$ cat config.mk
export PLATFORM = asap7
export DESIGN_NAME = serial_word_capture_flat
export DESIGN_NICKNAME = d
export VERILOG_FILES = /design/src/rtl/serial_word_capture_if.sv /design/src/rtl/serial_word_capture.sv /design/src/flat_wrapper.sv
export SDC_FILE = /design/constraint.sdc
export NUM_CORES = 1
export LEC_CHECK = 0
export BUFFER_PORTS_ARGS = -buffer_cell BUFx2_ASAP7_75t_R
export CORE_MARGIN = 2
export CORE_UTILIZATION = 58
export CORNER = WC
export DETAILED_ROUTE_END_ITERATION = 12
export GPL_TIMING_DRIVEN = 1
export PLACE_DENSITY = 0.8
export SETUP_SLACK_MARGIN = 15.0
export SLEW_MARGIN = 10
export SYNTH_ARGS = -nofsm -noshare
export SYNTH_HDL_FRONTEND = slang
export SYNTH_SLANG_ARGS = --single-unit
$ cat constraint.sdc
# times in ps, capacitances in fF
create_clock -name clk -period 390 [get_ports clk]
set_input_delay 39 -clock clk [delete_from_list [all_inputs] [get_ports clk]]
set_output_delay 39 -clock clk [all_outputs]
set_load 10 [all_outputs]
$ cat src/rtl/serial_word_capture_if.sv
// Handshake bundle between a serial bit source/word sink and serial_word_capture.
// The master drives the serial stream and out_ready; the slave returns the assembled word.
interface serial_word_capture_if #(
    parameter int WIDTH = 8
);
    logic             start;
    logic             bit_in;
    logic             bit_valid;
    logic             out_ready;
    logic [WIDTH-1:0] word_out;
    logic             word_valid;
    logic             busy;
    logic             overrun;

    modport master (
        output start, bit_in, bit_valid, out_ready,
        input  word_out, word_valid, busy, overrun
    );

    modport slave (
        input  start, bit_in, bit_valid, out_ready,
        output word_out, word_valid, busy, overrun
    );
endinterface

$ cat src/rtl/serial_word_capture.sv
// Collects WIDTH LSB-first serial bits into a word and holds it under a valid/ready
// handshake; a bit arriving while a finished word waits sets a sticky overrun flag.
module serial_word_capture #(
    parameter int WIDTH = 8,
    parameter int CW    = 5
) (
    input  logic                 clk,
    input  logic                 CLR,
    serial_word_capture_if.slave bus
);
    typedef enum logic [1:0] {
        IDLE  = 2'd0,
        SHIFT = 2'd1,
        HOLD  = 2'd2
    } state_t;

    localparam logic [WIDTH-1:0] ONE_HOT0  = {{(WIDTH-1){1'b0}}, 1'b1};
    localparam logic [CW-1:0]    LAST_BIT  = CW'(WIDTH - 1);

    state_t           state_r;
    logic [CW-1:0]    cnt_r;
    logic [WIDTH-1:0] shift_r;
    logic [WIDTH-1:0] word_r;
    logic             word_valid_r;
    logic             busy_r;
    logic             overrun_r;
    logic [WIDTH-1:0] shift_nxt_s;

    // Shift register is cleared at every frame start, so OR-ing the new bit into
    // position cnt_r is enough to place it.
    always_comb begin
        shift_nxt_s = shift_r;
        if (bus.bit_in) begin
            shift_nxt_s = shift_r | (ONE_HOT0 << cnt_r);
        end else begin
            shift_nxt_s = shift_r;
        end
    end

    // Frame FSM with all outputs registered.
    always_ff @(posedge clk) begin
        if (CLR) begin
            state_r      <= IDLE;
            cnt_r        <= {CW{1'b0}};
            shift_r      <= {WIDTH{1'b0}};
            word_r       <= {WIDTH{1'b0}};
            word_valid_r <= 1'b0;
            busy_r       <= 1'b0;
            overrun_r    <= 1'b0;
        end else begin
            case (state_r)
                IDLE: begin
                    if (bus.start) begin
                        state_r <= SHIFT;
                        busy_r  <= 1'b1;
                        cnt_r   <= {CW{1'b0}};
                        shift_r <= {WIDTH{1'b0}};
                    end else begin
                        state_r <= IDLE;
                    end
                end
                SHIFT: begin
                    if (bus.start) begin
                        cnt_r   <= {CW{1'b0}};
                        shift_r <= {WIDTH{1'b0}};
                    end else if (bus.bit_valid) begin
                        shift_r <= shift_nxt_s;
                        if (cnt_r == LAST_BIT) begin
                            state_r      <= HOLD;
                            word_r       <= shift_nxt_s;
                            word_valid_r <= 1'b1;
                            busy_r       <= 1'b0;
                            cnt_r        <= {CW{1'b0}};
                        end else begin
                            cnt_r <= cnt_r + CW'(1);
                        end
                    end else begin
                        state_r <= SHIFT;
                    end
                end
                HOLD: begin
                    // Dropped bit still flags overrun even in the handshake cycle.
                    if (bus.bit_valid) begin
                        overrun_r <= 1'b1;
                    end else begin
                        overrun_r <= overrun_r;
                    end
                    if (bus.out_ready) begin
                        word_valid_r <= 1'b0;
                        if (bus.start) begin
                            state_r <= SHIFT;
                            busy_r  <= 1'b1;
                            cnt_r   <= {CW{1'b0}};
                            shift_r <= {WIDTH{1'b0}};
                        end else begin
                            state_r <= IDLE;
                        end
                    end else begin
                        state_r <= HOLD;
                    end
                end
                default: begin
                    state_r      <= IDLE;
                    cnt_r        <= {CW{1'b0}};
                    shift_r      <= {WIDTH{1'b0}};
                    word_valid_r <= 1'b0;
                    busy_r       <= 1'b0;
                end
            endcase
        end
    end

    assign bus.word_out   = word_r;
    assign bus.word_valid = word_valid_r;
    assign bus.busy       = busy_r;
    assign bus.overrun    = overrun_r;
endmodule

$ cat src/flat_wrapper.sv
// flat-port wrapper written by rule: the top's interface ports become plain ports
module serial_word_capture_flat 
#(
    parameter int WIDTH = 8,
    parameter int CW    = 5
)
  (clk, CLR, bus_start, bus_bit_in, bus_bit_valid, bus_out_ready, bus_word_out, bus_word_valid, bus_busy, bus_overrun);
  serial_word_capture_if #(.WIDTH(WIDTH)) bus_i ();
  input  logic clk;
  input  logic CLR;
  input wire logic [$bits(bus_i.start)-1:0] bus_start;
  input wire logic [$bits(bus_i.bit_in)-1:0] bus_bit_in;
  input wire logic [$bits(bus_i.bit_valid)-1:0] bus_bit_valid;
  input wire logic [$bits(bus_i.out_ready)-1:0] bus_out_ready;
  output wire logic [$bits(bus_i.word_out)-1:0] bus_word_out;
  output wire logic [$bits(bus_i.word_valid)-1:0] bus_word_valid;
  output wire logic [$bits(bus_i.busy)-1:0] bus_busy;
  output wire logic [$bits(bus_i.overrun)-1:0] bus_overrun;
  assign bus_i.start = bus_start;
  assign bus_i.bit_in = bus_bit_in;
  assign bus_i.bit_valid = bus_bit_valid;
  assign bus_i.out_ready = bus_out_ready;
  assign bus_word_out = bus_i.word_out;
  assign bus_word_valid = bus_i.word_valid;
  assign bus_busy = bus_i.busy;
  assign bus_overrun = bus_i.overrun;
  serial_word_capture #(.WIDTH(WIDTH), .CW(CW)) u_core (.clk(clk), .CLR(CLR), .bus(bus_i));
endmodule
# --- Word level (Yosys, flattened, before mapping) ---
# Cells that the tools add are included.
op_classes:
  eq_ne: 9
  bitwise: 3
  n_reduce_logical: 7
  shift: 1
  mux: 29
  add_sub_neg: 1
ops:
  columns: ["cell", "n"]
  rows:
  - ["8-bit 2-to-1 mux", 5]
  - ["5-bit 2-to-1 mux", 5]
  - ["8-bit case mux with 3 select lines", 1]
  - ["5-bit case mux with 3 select lines", 1]
  - ["1-bit 2-to-1 mux", 10]
  - ["2-bit 2-to-1 mux", 4]
  - ["8-bit OR", 1]
  - ["4-bit AND reduction", 2]
  - ["1-bit by 5-bit left shift with 8-bit output (first input constant)", 1]
  - ["2-bit inequality test (second input constant)", 3]
  - ["1-bit case mux with 3 select lines", 2]
  - ["2-bit case mux with 3 select lines", 1]
  - ["2-bit AND reduction", 3]
  - ["5-bit by 1-bit adder with 5-bit output (second input constant)", 1]
  - ["5-bit by 3-bit == test with 1-bit output (second input constant)", 1]
  - ["5-bit AND reduction", 1]
  - ["3-bit by 2-bit inequality test with 1-bit output (second input constant)", 1]
  - ["3-bit inequality test (second input constant)", 1]
  - ["2-bit by 1-bit == test with 1-bit output (second input constant)", 1]
  - ["2-bit == test (second input constant)", 1]
  - ["2-bit zero test", 1]
  - ["2-bit by 1-bit inequality test with 1-bit output (second input constant)", 1]
  - ["1-bit NOT", 2]
totals:
  inputBits: 6
  output_inout_bits: 11
  regBits: 26

# --- Depth between registers and ports, before layout ---
# Gate-level depths: netlist of run 1.
depth:
  depth_word: 6
  depth_mapped: 6

# --- Least setup slack after synthesis of run 1 ---
# Ideal clock, no wire load.
synth_timing:
  kind: "flip-flop to flip-flop"
  startpoint: "register u_core.cnt_r[2]"
  endpoint: "register u_core.word_valid_r, in the netlist u_core.bus.word_valid"
  path_stages_with_launch: 6
  n_path_buf: 1
  path_slack_ps: 51.6
  required_time_ps: 362.4
  arrival_ps: 310.9
  cell_sequence: "DFFHQNx1 > INVx3 > AND5x2 > AO21x1 > OA211x2 > BUFx2"
synth_between:
  elab_chain_len: 3
synth_lines:
  columns: ["element", "line", "source"]
  rows:
  - ["start, declared", "serial_word_capture.sv:21", "logic [CW-1:0] cnt_r;"]
  - ["start signal, assigned", "serial_word_capture.sv:44", "cnt_r <= {CW{1'b0}};"]
  - ["start signal, assigned", "serial_word_capture.sv:56", "cnt_r <= {CW{1'b0}};"]
  - ["start signal, assigned", "serial_word_capture.sv:64", "cnt_r <= {CW{1'b0}};"]
  - ["5-bit by 3-bit == test with 1-bit output", "serial_word_capture.sv:68", "if (cnt_r == LAST_BIT) begin"]
  - ["2-bit by 1-bit inequality test with 1-bit output (no source line)", null, null]
  - ["5-bit AND reduction (no source line)", null, null]
  - ["end signal, assigned", "serial_word_capture.sv:71", "word_valid_r <= 1'b1;"]
  - ["end signal, assigned", "serial_word_capture.sv:89", "word_valid_r <= 1'b0;"]
  - ["end signal, assigned", "serial_word_capture.sv:106", "word_valid_r <= 1'b0;"]
  - ["end, declared", "serial_word_capture.sv:24", "logic word_valid_r;"]
# No other way between the ends.
# A chain may end at the register's enable or synchronous reset.

# --- Worst setup path in the final report of run 1 ---
# Ends and elaborated chain as after synthesis.

==> summary.md, run 1 <==
| Metric | Value |
|---|---|
| Most frequent cells in the layout | `27 x BUFx2, 24 x DFFHQNx1, 19 x INVx1` |
| Final hold slack | `10.82 ps` |
| Multi-input logic area | `10.54 sq um` |
| Setup crit start kind | `flip-flop` |
| Flop2flop setup slack | `29 ps` |
| I/O Pins | `17` |
| Die Wd | `10.00 microns` |
| Skew-Pair Late Insertion Delay | `76 ps` |
| CTS tree | `done` |
| Synth Cell Area | `20.91 sq um` |
| Pre-Repair DR Iteration Count | `4` |
| Clock slew at reported path FFs | `69 ps` |
| Crit path max fanout | `12` |
| Mapped Nets | `161` |
| Routed len/inst | `1.857 microns` |
| Clk sinks | `26` |
| Final Hold Violating Endpoints | `0` |
| Data required time at the worst endpoint | `446 ps` |
| Switching power share of the total | `0.2715` |
| Tcrit/Tclk final | `0.9252` |
| Placed cells | `205` |
| Crit Path Category | `flip-flop to flip-flop` |
| Via count | `1,464` |
| Pre-CTS setup slack | `38.31 ps` |
| Fin crit period | `360.8 ps` |
| Seq cells post-synth | `26` |
| Most common cell after layout, fill and taps aside | `BUFx2` |
| Clk pwr share | `0.251` |
| Overall Global Routing Usage | `0.05051` |
| Synth top area cells | `DFFHQNx1 36%, AOI211x1 6.7%, AND4x1 4.9%` |
| Number of max-cap violations | `0` |
| Seq/Total Area, Yosys | `0.3626` |
| Net Switching | `0.00002805 W` |
| R2R Path Start | `u_core.cnt_r[2]` |
| Post-CTS setup buffer count | `0` |
| Top cell type's share of synthesized area | `0.3626` |
| Critical path origin | `u_core.cnt_r[2]` |
| Area Growth Syn to Fin | `8.297%` |
| Detailed Place HPWL | `302.9 microns` |
| Placer Congestion | `0.5287` |
| Layout Utilization | `0.6723` |
| Pins Over Slew Limit | `0` |
| Die ar. | `100.1 sq um` |
| TNS Setup | `0 ps` |
| Die height | `10.00 microns` |
| CORE AREA | `33.68 sq um` |
| Combinational Power Share | `0.135` |
| Seq. cell area | `7.611 sq um` |
| Sequential fraction of design power | `0.614` |
| Actual slew at the worst max-slew pin | `91.35 ps` |
| Overflow after GRT | `0` |
| Nets | `175` |
| Vias per Instance | `6.971` |
| Reg-to-Reg End | `u_core.bus.word_valid` |
| Worst clock skew | `8.188 ps` |
| Synth warn | `1` |
| Inserted Clock Buffers | `3` |
| Post-synth cell types | `35` |
| H-tree Lvls | `1` |
| Int Pwr | `0.00007499 W` |
| Reg2Reg Depth | `4` |
| Setup crit end | `u_core.bus.word_valid` |
| DR iter-0 viols | `62` |
| Post-route ant nets | `0` |
| Data arrival time of the worst path | `417 ps` |
| PD cells | `4562 nW/um^2` |
| Fin cells | `210` |
| Share of layout cells above drive strength 1 | `0.3274` |
| Fin worst setup slack | `29.19 ps` |
| CTS Root Cell | `BUFx2` |
| Setup-failing EPs final | `0` |
| Hold crit path type | `input pin to flip-flop` |
| Synthesized area per cell | `0.1349 sq um` |
| Crit path capture type | `flip-flop` |
| First-pass GRT wire length | `657 microns` |
| PortBufs | `16` |
| Largest net degree at the start of global routing | `16` |
| Syn Inst Count | `155` |
| Antenna Cells | `0` |
| DR DRC count | `0` |
| Fmax | `2.772 GHz` |
| Layout fillers | `179` |
| RSZ-0062 raised after global routing | `no` |
| Leakage Power | `261.9 nW` |
| Slew HR | `0.7145` |
| Cell taking the most area after synthesis | `DFFHQNx1` |
| Maximum root-to-sink buffer count | `2` |
| Total wire length | `390 microns` |
| Post-synth ARST share | `0` |
| Row cnt | `21` |
| Run status | `finished, final reports clean` |
| Worst VDD drop | `1.654 mV` |
| Vias in the first global route | `1,348` |
| Main flop type after synthesis | `DFFHQNx1` |
| Starting Density | `0.6208` |
[sequential cells by signal, summed over array words and instances, names as in the netlist]
register,count
u_core.state_r,2
u_core.bus.overrun,1
u_core.bus.busy,1
u_core.cnt_r,5
u_core.shift_r,8
u_core.bus.word_valid,1
u_core.bus.word_out,8
[worst min path at each step]
stage          slack (ps)  cells past startpoint           endpoint               from
3_3_place_gp           81                      1  u_core.shift_r[2]  u_core.shift_r[2]
3_5_place_dp           81                      1  u_core.shift_r[2]  u_core.shift_r[2]
6_report               11                      3  u_core.state_r[1]      bus_out_ready
4_1_cts                10                      3  u_core.state_r[1]      bus_out_ready
2_1_floorplan          60                      2    u_core.bus.busy          bus_start
5_1_grt                 7                      3  u_core.state_r[1]      bus_out_ready
[area by class of cell]
class                           instances  share of cell area
Clock buffer                            3            0.009659
Clock inverter                          1            0.003220
Inverter                               24             0.05409
Multi-Input combinational cell         90              0.4655
Sequential cell                        26              0.3361
Tap cell                               42             0.05409
Timing Repair Buffer                   24             0.07727
[routing by layer]
metal | routed length, microns | GRT usage
M2 | 149 | 0.1181
M4 | 42 | 0.01671
M3 | 184 | 0.09279
M6 | 0 | 0
M7 | 0 | 0
M5 | 14 | 0.01803
[repair_timing]
action / CTS / global route
resized for setup: 0 / 2
endpoints found under the hold margin: 3 / 0
setup endpoints to repair: 0 / 3
hold buffers: 1 / 0
[power groups by stage]
stage,clock [W],combinational (W),sequential [W]
floorplan,0,0.0000122,0.0000657
global placement,0,0.0000136,0.0000660
detailed placement,0,0.0000137,0.0000660
CTS,0.0000263,0.0000139,0.0000634
global route,0.0000288,0.0000146,0.0000635
finish,0.0000259,0.0000140,0.0000634
[critical path, stage by stage, from the launching register on]
cell      delay [ps]
DFFHQNx2         137
INVx3             25
AND5x2            90
AO21x1            45
OA211x2           41
[kinds of logic after synthesis]
family,count (synthesis),share of synthesized area
flops,26,0.3626
simple gates,53,0.2671
buf+inv,39,0.1332
compound gates,37,0.2371
[Yosys cell counts, types with 3 or more instances]
library cell  instances
AO21x1                3
BUFx3                 4
AOI21x1               4
AND4x1               10
OR4x1                 5
OAI21x1               3
OA21x2                7
AOI211x1              8
OR3x1                 9
INVx1                19
AO32x1                3
NOR2x1                7
AO221x2               3
NAND2x1               4
DFFHQNx1             26
INVx2                 3
BUFx2                 7
BUFx6f                3
AND3x1                6
[metrics by stage]
stage                     total power (W)  cell area (sq um)
after detailed placement       0.00007973              22.25
after global routing            0.0001069              22.64
final                           0.0001033              22.64
after floorplan                0.00007797              20.91
after global placement         0.00007955              22.25
after CTS                       0.0001036              22.61
(Power assumes the default switching activity.)
==> inputs of run 2 (changes only) <==
--- a/config.mk
+++ b/config.mk
@@ -11,7 +11,7 @@
 export CORNER = WC
 export DETAILED_ROUTE_END_ITERATION = 12
 export GPL_TIMING_DRIVEN = 1
-export PLACE_DENSITY = 0.8
+export PLACE_DENSITY_LB_ADDON = 0.1
 export SETUP_SLACK_MARGIN = 15.0
 export SLEW_MARGIN = 10
 export SYNTH_ARGS = -nofsm -noshare
==> run 2 against run 1 <==
Effect of this change:
- sequential cell count stayed put
- maximum frequency is 0.86% lower
- worst setup slack worse by 3.1 ps
- wire length is 0.77% lower
- count of clock-buffer cells in the layout stayed put
- sequential share of layout area is 0.086 points lower
- combinational power hardly changed
- first-iteration DRC count is 31% lower
- via count is 0.34% lower
- critical path depth is 1 lower
- largest cell class unchanged
==> summary.md, run 2 (synthesis results as in run 1) <==
| Metric | Value |
|---|---|
| Run status | `finished, final reports clean` |
| Clk sinks | `26 (unchanged)` |
| Skew-Pair Late Insertion Delay | `76 ps (about the same)` |
| Switching power share of the total | `0.2724 (+0.0008524)` |
| Crit path max fanout | `12 (unchanged)` |
| Sequential fraction of design power | `0.613 (about the same)` |
| Worst VDD drop | `1.493 mV (-9.7%)` |
| Data required time at the worst endpoint | `454 ps (+8 ps)` |
| Inserted Clock Buffers | `3 (unchanged)` |
| I/O Pins | `17 (unchanged)` |
| Die height | `10.00 microns (unchanged)` |
| DR iter-0 viols | `43 (-31%)` |
| Nets | `175 (unchanged)` |
| Overflow after GRT | `0 (unchanged)` |
| Fin cells | `210 (unchanged)` |
| Antenna Cells | `0 (unchanged)` |
| Die Wd | `10.00 microns (unchanged)` |
| CTS tree | `done` |
| Worst path cell trace | `AND5x2 > AO21x1 > OA211x2` |
| Setup crit start kind | `flip-flop` |
| Area Growth Syn to Fin | `8.158%` |
| Hold crit path type | `input pin to flip-flop` |
| PD cells | `4579 nW/um^2 (+0.36%)` |
| Post-route ant nets | `0 (unchanged)` |
| DR DRC count | `0 (unchanged)` |
| Post-CTS setup buffer count | `0 (unchanged)` |
| Power Total | `0.0001035 W (+0.23%)` |
| Combinational Power Share | `0.136 (about the same)` |
| Clk pwr share | `0.252 (about the same)` |
| Tcrit/Tclk final | `0.9332 (+0.008068)` |
| Starting Density | `0.6208 (unchanged)` |
| Most frequent cells in the layout | `27 x BUFx2, 26 x DFFHQNx1, 19 x INVx1` |
| Number of max-cap violations | `0 (unchanged)` |
| Buf/Inv on CP | `0 (-1)` |
| Fin crit period | `364.0 ps (+3.147 ps)` |
| Share of layout cells above drive strength 1 | `0.3155 (-0.01190)` |
| WL M2 | `158 microns (+6.0%)` |
| Net Switching | `0.00002820 W (+0.54%)` |
| Slew HR | `0.5416 (-0.1729)` |
| Total wire length | `387 microns (-0.77%)` |
| Placer Congestion | `0.5044 (-4.6%)` |
| Row cnt | `21 (unchanged)` |
| Pre-CTS setup slack | `34.41 ps (-3.899 ps)` |
| Die ar. | `100.1 sq um (unchanged)` |
| Largest net degree at the start of global routing | `16 (unchanged)` |
| Overall Global Routing Usage | `0.04923 (-0.001273)` |
| CTS Root Cell | `BUFx2` |
| Routed len/inst | `1.843 microns (-0.77%)` |
| Vias per Instance | `6.948 (-0.34%)` |
| Crit Path Category | `flip-flop to flip-flop` |
| Int Pwr | `0.00007507 W (+0.11%)` |
| Detailed Place HPWL | `295.3 microns (-2.5%)` |
| Most common cell after layout, fill and taps aside | `BUFx2` |
| Fin worst setup slack | `26.04 ps (-3.147 ps)` |
| TNS Setup | `0 ps (unchanged)` |
| Maximum root-to-sink buffer count | `2 (unchanged)` |
| Via count | `1,459 (-0.34%)` |
| M3 routed WL | `177 microns (-3.8%)` |
| Placed cells | `205 (unchanged)` |
| M4 Wirelength | `35 microns (-17%)` |
| First-pass GRT wire length | `642 microns (-2.3%)` |
| Final Hold Violating Endpoints | `0 (unchanged)` |
| H-tree Lvls | `1 (unchanged)` |
| Vias in the first global route | `1,333 (-1.1%)` |
| Pre-Repair DR Iteration Count | `3 (-1)` |
| Clock slew at reported path FFs | `70 ps (about the same)` |
| Max incr delay on CP | `151 ps (+14 ps)` |
| CORE AREA | `33.68 sq um (unchanged)` |
| Largest delay share family, worst path | `flip-flops` |
| Setup-failing EPs final | `0 (unchanged)` |
| Pins Over Slew Limit | `0 (unchanged)` |
| Fmax | `2.748 GHz (-0.86%)` |
| PortBufs | `16 (unchanged)` |
| Crit path capture type | `flip-flop` |
| Actual slew at the worst max-slew pin | `146.7 ps (+55.33 ps)` |
| Worst clock skew | `8.325 ps (+0.1367 ps)` |
| RSZ-0062 raised after global routing | `no` |
| Slowest CP cell | `DFFHQNx1` |
| Leakage Power | `261.3 nW (-0.22%)` |
| Data arrival time of the worst path | `428 ps (+11 ps)` |
[run 2: what timing repair did]
item	4_1_cts	5_1_grt
endpoints found under the hold margin	3	0
resized for setup	0	0
hold buffers	1	0
[run 2: metrics by stage]
step	cell area (sq um)	hold WS, ps	util
floorplan	20.91	60.15	-
global placement	22.25	80.88	0.6606
detailed placement	22.25	79.65	0.6606
CTS	22.61	10.73	0.6714
global route	22.61	7.441	0.6714
finish	22.61	10.08	0.6714
[run 2: area by class of cell]
type / count / area [sq um]
Tap cell: 42 / 1.225
Inverter: 24 / 1.225
Fill cell: 171 / 11.07
Sequential cell: 26 / 7.582
Multi-Input combinational cell: 90 / 10.54
Clock inverter: 1 / 0.07290
Clock buffer: 3 / 0.2187
Timing Repair Buffer: 24 / 1.750
[run 2: final timing paths]
kind / from / end / slack, ps / depth (start not counted)
worst min-delay path: bus_start / u_core.bus.busy / 10 / 3
worst min register to register: u_core.shift_r[2] / u_core.shift_r[2] / 78 / 1
worst max register to register: u_core.cnt_r[3] / u_core.bus.word_valid / 26 / 3
worst max-delay path: u_core.cnt_r[3] / u_core.bus.word_valid / 26 / 3
[run 2: power by group through the flow]
| stage | Clock [W] | Sequential, W | Combinational, W |
|---|---|---|---|
| final | 0.0000261 | 0.0000634 | 0.0000140 |
| after global routing | 0.0000289 | 0.0000636 | 0.0000146 |
| after CTS | 0.0000263 | 0.0000634 | 0.0000139 |
| after detailed placement | 0 | 0.0000660 | 0.0000138 |
| after global placement | 0 | 0.0000660 | 0.0000136 |
| after floorplan | 0 | 0.0000657 | 0.0000122 |
[run 2: worst register-to-register path, stage by stage (launching register included)]
cell and delay [ps]:
DFFHQNx1 151, AND5x2 110, AO21x1 48, OA211x2 43
[run 2: per-layer routing]
metal  part of all wire  vias to the layer above  global-route usage
M1                    -                      577                   -
M2                 0.41                      765              0.1178
M3                 0.46                      102             0.08877
M4                0.090                       15             0.01508
M5                0.039                        0             0.01803
M6                    0                        0                   0
M7                    0                        -                   0
==> inputs of run 3 (changes only) <==
--- a/config.mk
+++ b/config.mk
@@ -6,8 +6,9 @@
 export NUM_CORES = 1
 export LEC_CHECK = 0
 export BUFFER_PORTS_ARGS = -buffer_cell BUFx2_ASAP7_75t_R
+export CAP_MARGIN = 20
 export CORE_MARGIN = 2
-export CORE_UTILIZATION = 58
+export CORE_UTILIZATION = 42
 export CORNER = WC
 export DETAILED_ROUTE_END_ITERATION = 12
 export GPL_TIMING_DRIVEN = 1
==> run 3 against run 2 <==
Effect of this change:
- power grew 0.41%
- clock skew shrank 1.1 ps
- non-clock buffer count shrank 1
- critical endpoint is now u_core.shift_r[3]
- design area grew 1.1%
- sequential share of layout area shrank 0.30 points
- clock power grew 2%
- final cell count grew 3.3%
- worst hold slack lost 3.0 ps
- core utilization shrank 19 points
- register-to-register slack gained 5 ps
- highest routed layer unchanged
- critical path type unchanged
- die area grew 22%
==> summary.md, run 3 (synthesis results as in run 1) <==
| Metric | Value |
|---|---|
| Run status | `finished, final reports clean` |
| Skew-Pair Late Insertion Delay | `77 ps (about the same)` |
| M3 routed WL | `191 microns (+7.9%)` |
| TNS Setup | `0 ps (unchanged)` |
| Clock slew at reported path FFs | `72 ps (+2 ps)` |
| Setup crit start kind | `flip-flop` |
| Starting Density | `0.4447 (-0.1761)` |
| Overflow after GRT | `0 (unchanged)` |
| Hold buffers post-CTS | `0 (-1)` |
| Fin crit period | `358.6 ps (-5.399 ps)` |
| Pins Over Slew Limit | `0 (unchanged)` |
| DR DRC count | `0 (unchanged)` |
| I/O Pins | `17 (unchanged)` |
| Critical path origin | `u_core.state_r[0]` |
| Placed cells | `213 (+3.9%)` |
| Power Total | `0.0001040 W (+0.41%)` |
| Vias in the first global route | `1,365 (+2.4%)` |
| Antenna Cells | `0 (unchanged)` |
| Number of max-cap violations | `0 (unchanged)` |
| Fmax | `2.789 GHz (+1.5%)` |
| Most frequent cells in the layout | `25 x BUFx2, 25 x DFFHQNx1, 19 x INVx1` |
| DR iter-0 viols | `31 (-28%)` |
| Crit path max fanout | `8 (-4)` |
| Largest net degree at the start of global routing | `16 (unchanged)` |
| Actual slew at the worst max-slew pin | `116.8 ps (-29.88 ps)` |
| CORE AREA | `47.02 sq um (+40%)` |
| Die Wd | `11.06 microns (+11%)` |
| Crit Path Category | `flip-flop to flip-flop` |
| Leakage Power | `263.2 nW (+0.71%)` |
| Nets | `174 (-0.57%)` |
| Pre-Repair DR Iteration Count | `3 (unchanged)` |
| Placer Congestion | `0.5277 (+4.6%)` |
| Via count | `1,426 (-2.3%)` |
| Routed len/inst | `1.793 microns (-2.7%)` |
| RSZ-0062 raised after global routing | `no` |
| WL M2 | `156 microns (-1.3%)` |
| Die ar. | `122.2 sq um (+22%)` |
| H-tree Lvls | `1 (unchanged)` |
| Setup-failing EPs final | `0 (unchanged)` |
| Vias per Instance | `6.571 (-5.4%)` |
| Overall Global Routing Usage | `0.04057 (-0.008665)` |
| Area Growth Syn to Fin | `9.343%` |
| Final hold slack | `7.069 ps (-3.009 ps)` |
| Post-route ant nets | `0 (unchanged)` |
| CTS Root Cell | `BUFx2` |
| Die height | `11.06 microns (+11%)` |
| M4 Wirelength | `33 microns (-5.7%)` |
| Post-CTS setup buffer count | `0 (unchanged)` |
| Worst path cell trace | `BUFx2 > AO221x2 > OR4x1 > AOI21x1` |
| Max incr delay on CP | `124 ps (-27 ps)` |
| Pre-CTS setup slack | `39.02 ps (+4.611 ps)` |
| Slew HR | `0.6350 (+0.09339)` |
| Fin cells | `217 (+3.3%)` |
| Detailed Place HPWL | `306.9 microns (+3.9%)` |
| CTS resizes | `0 (unchanged)` |
| Inserted Clock Buffers | `3 (unchanged)` |
| Hold crit path type | `input pin to flip-flop` |
| PD cells | `4548 nW/um^2 (-0.68%)` |
| Fin worst setup slack | `31.44 ps (+5.399 ps)` |
| Worst clock skew | `7.259 ps (-1.066 ps)` |
| Worst VDD drop | `1.148 mV (-23%)` |
| Data required time at the worst endpoint | `446 ps (-8 ps)` |
| Tcrit/Tclk final | `0.9194 (-0.01384)` |
| Slowest CP cell | `DFFHQNx1` |
| Clk sinks | `26 (unchanged)` |
| PortBufs | `16 (unchanged)` |
| Crit path capture type | `flip-flop` |
| Final Hold Violating Endpoints | `0 (unchanged)` |
| R2R Path Start | `u_core.state_r[0]` |
| Row cnt | `25 (+19%)` |
| Maximum root-to-sink buffer count | `2 (unchanged)` |
| Hold Crit Start | `CLR` |
| CTS tree | `done` |
| Data arrival time of the worst path | `415 ps (-13 ps)` |
| Total wire length | `389 microns (+0.52%)` |
| First-pass GRT wire length | `652 microns (+1.6%)` |
| Share of layout cells above drive strength 1 | `0.3174 (+0.001889)` |
-- run 3: cell type report --
type,instances,area (sq um)
Fill cell,236,24.16
Timing Repair Buffer,23,1.750
Sequential cell,26,7.596
Clock buffer,3,0.2187
Inverter,24,1.225
Tap cell,50,1.458
Multi-Input combinational cell,90,10.54
Clock inverter,1,0.07290
-- run 3: metrics by stage --
step | util | cell area, sq um
final | 0.4862 | 22.86
after global placement | 0.4797 | 22.56
after CTS | 0.4859 | 22.85
after detailed placement | 0.4797 | 22.56
after global routing | 0.4862 | 22.86
after floorplan | - | 20.91
-- run 3: critical path, delay by kind of cell, from the launching register on --
kind / cells / cell delay [ps]
simple gates: 1 / 64
compound gates: 2 / 86
buf+inv: 1 / 63
flops: 1 / 124
-- run 3: layer usage --
metal	part of all wire	track usage	vias to the layer above
M7	0	0	-
M6	0	0	0
M5	0.015	0.009722	0
M4	0.085	0.01402	14
M2	0.40	0.09323	760
M1	-	-	575
M3	0.49	0.07932	77
-- run 3: power by group --
part	internal, W	total [W]	switching (W)
clock	0.00000723	0.0000267	0.0000194
combinational	0.00000517	0.0000139	0.00000850
sequential	0.0000627	0.0000634	0.000000706
-- run 3: final timing paths --
kind                  endpoint  slack (ps)  cells past startpoint
max          u_core.shift_r[3]          31                      4
min reg2reg  u_core.shift_r[2]          76                      1
max reg2reg  u_core.shift_r[3]          31                      4
min          u_core.shift_r[4]           7                      3
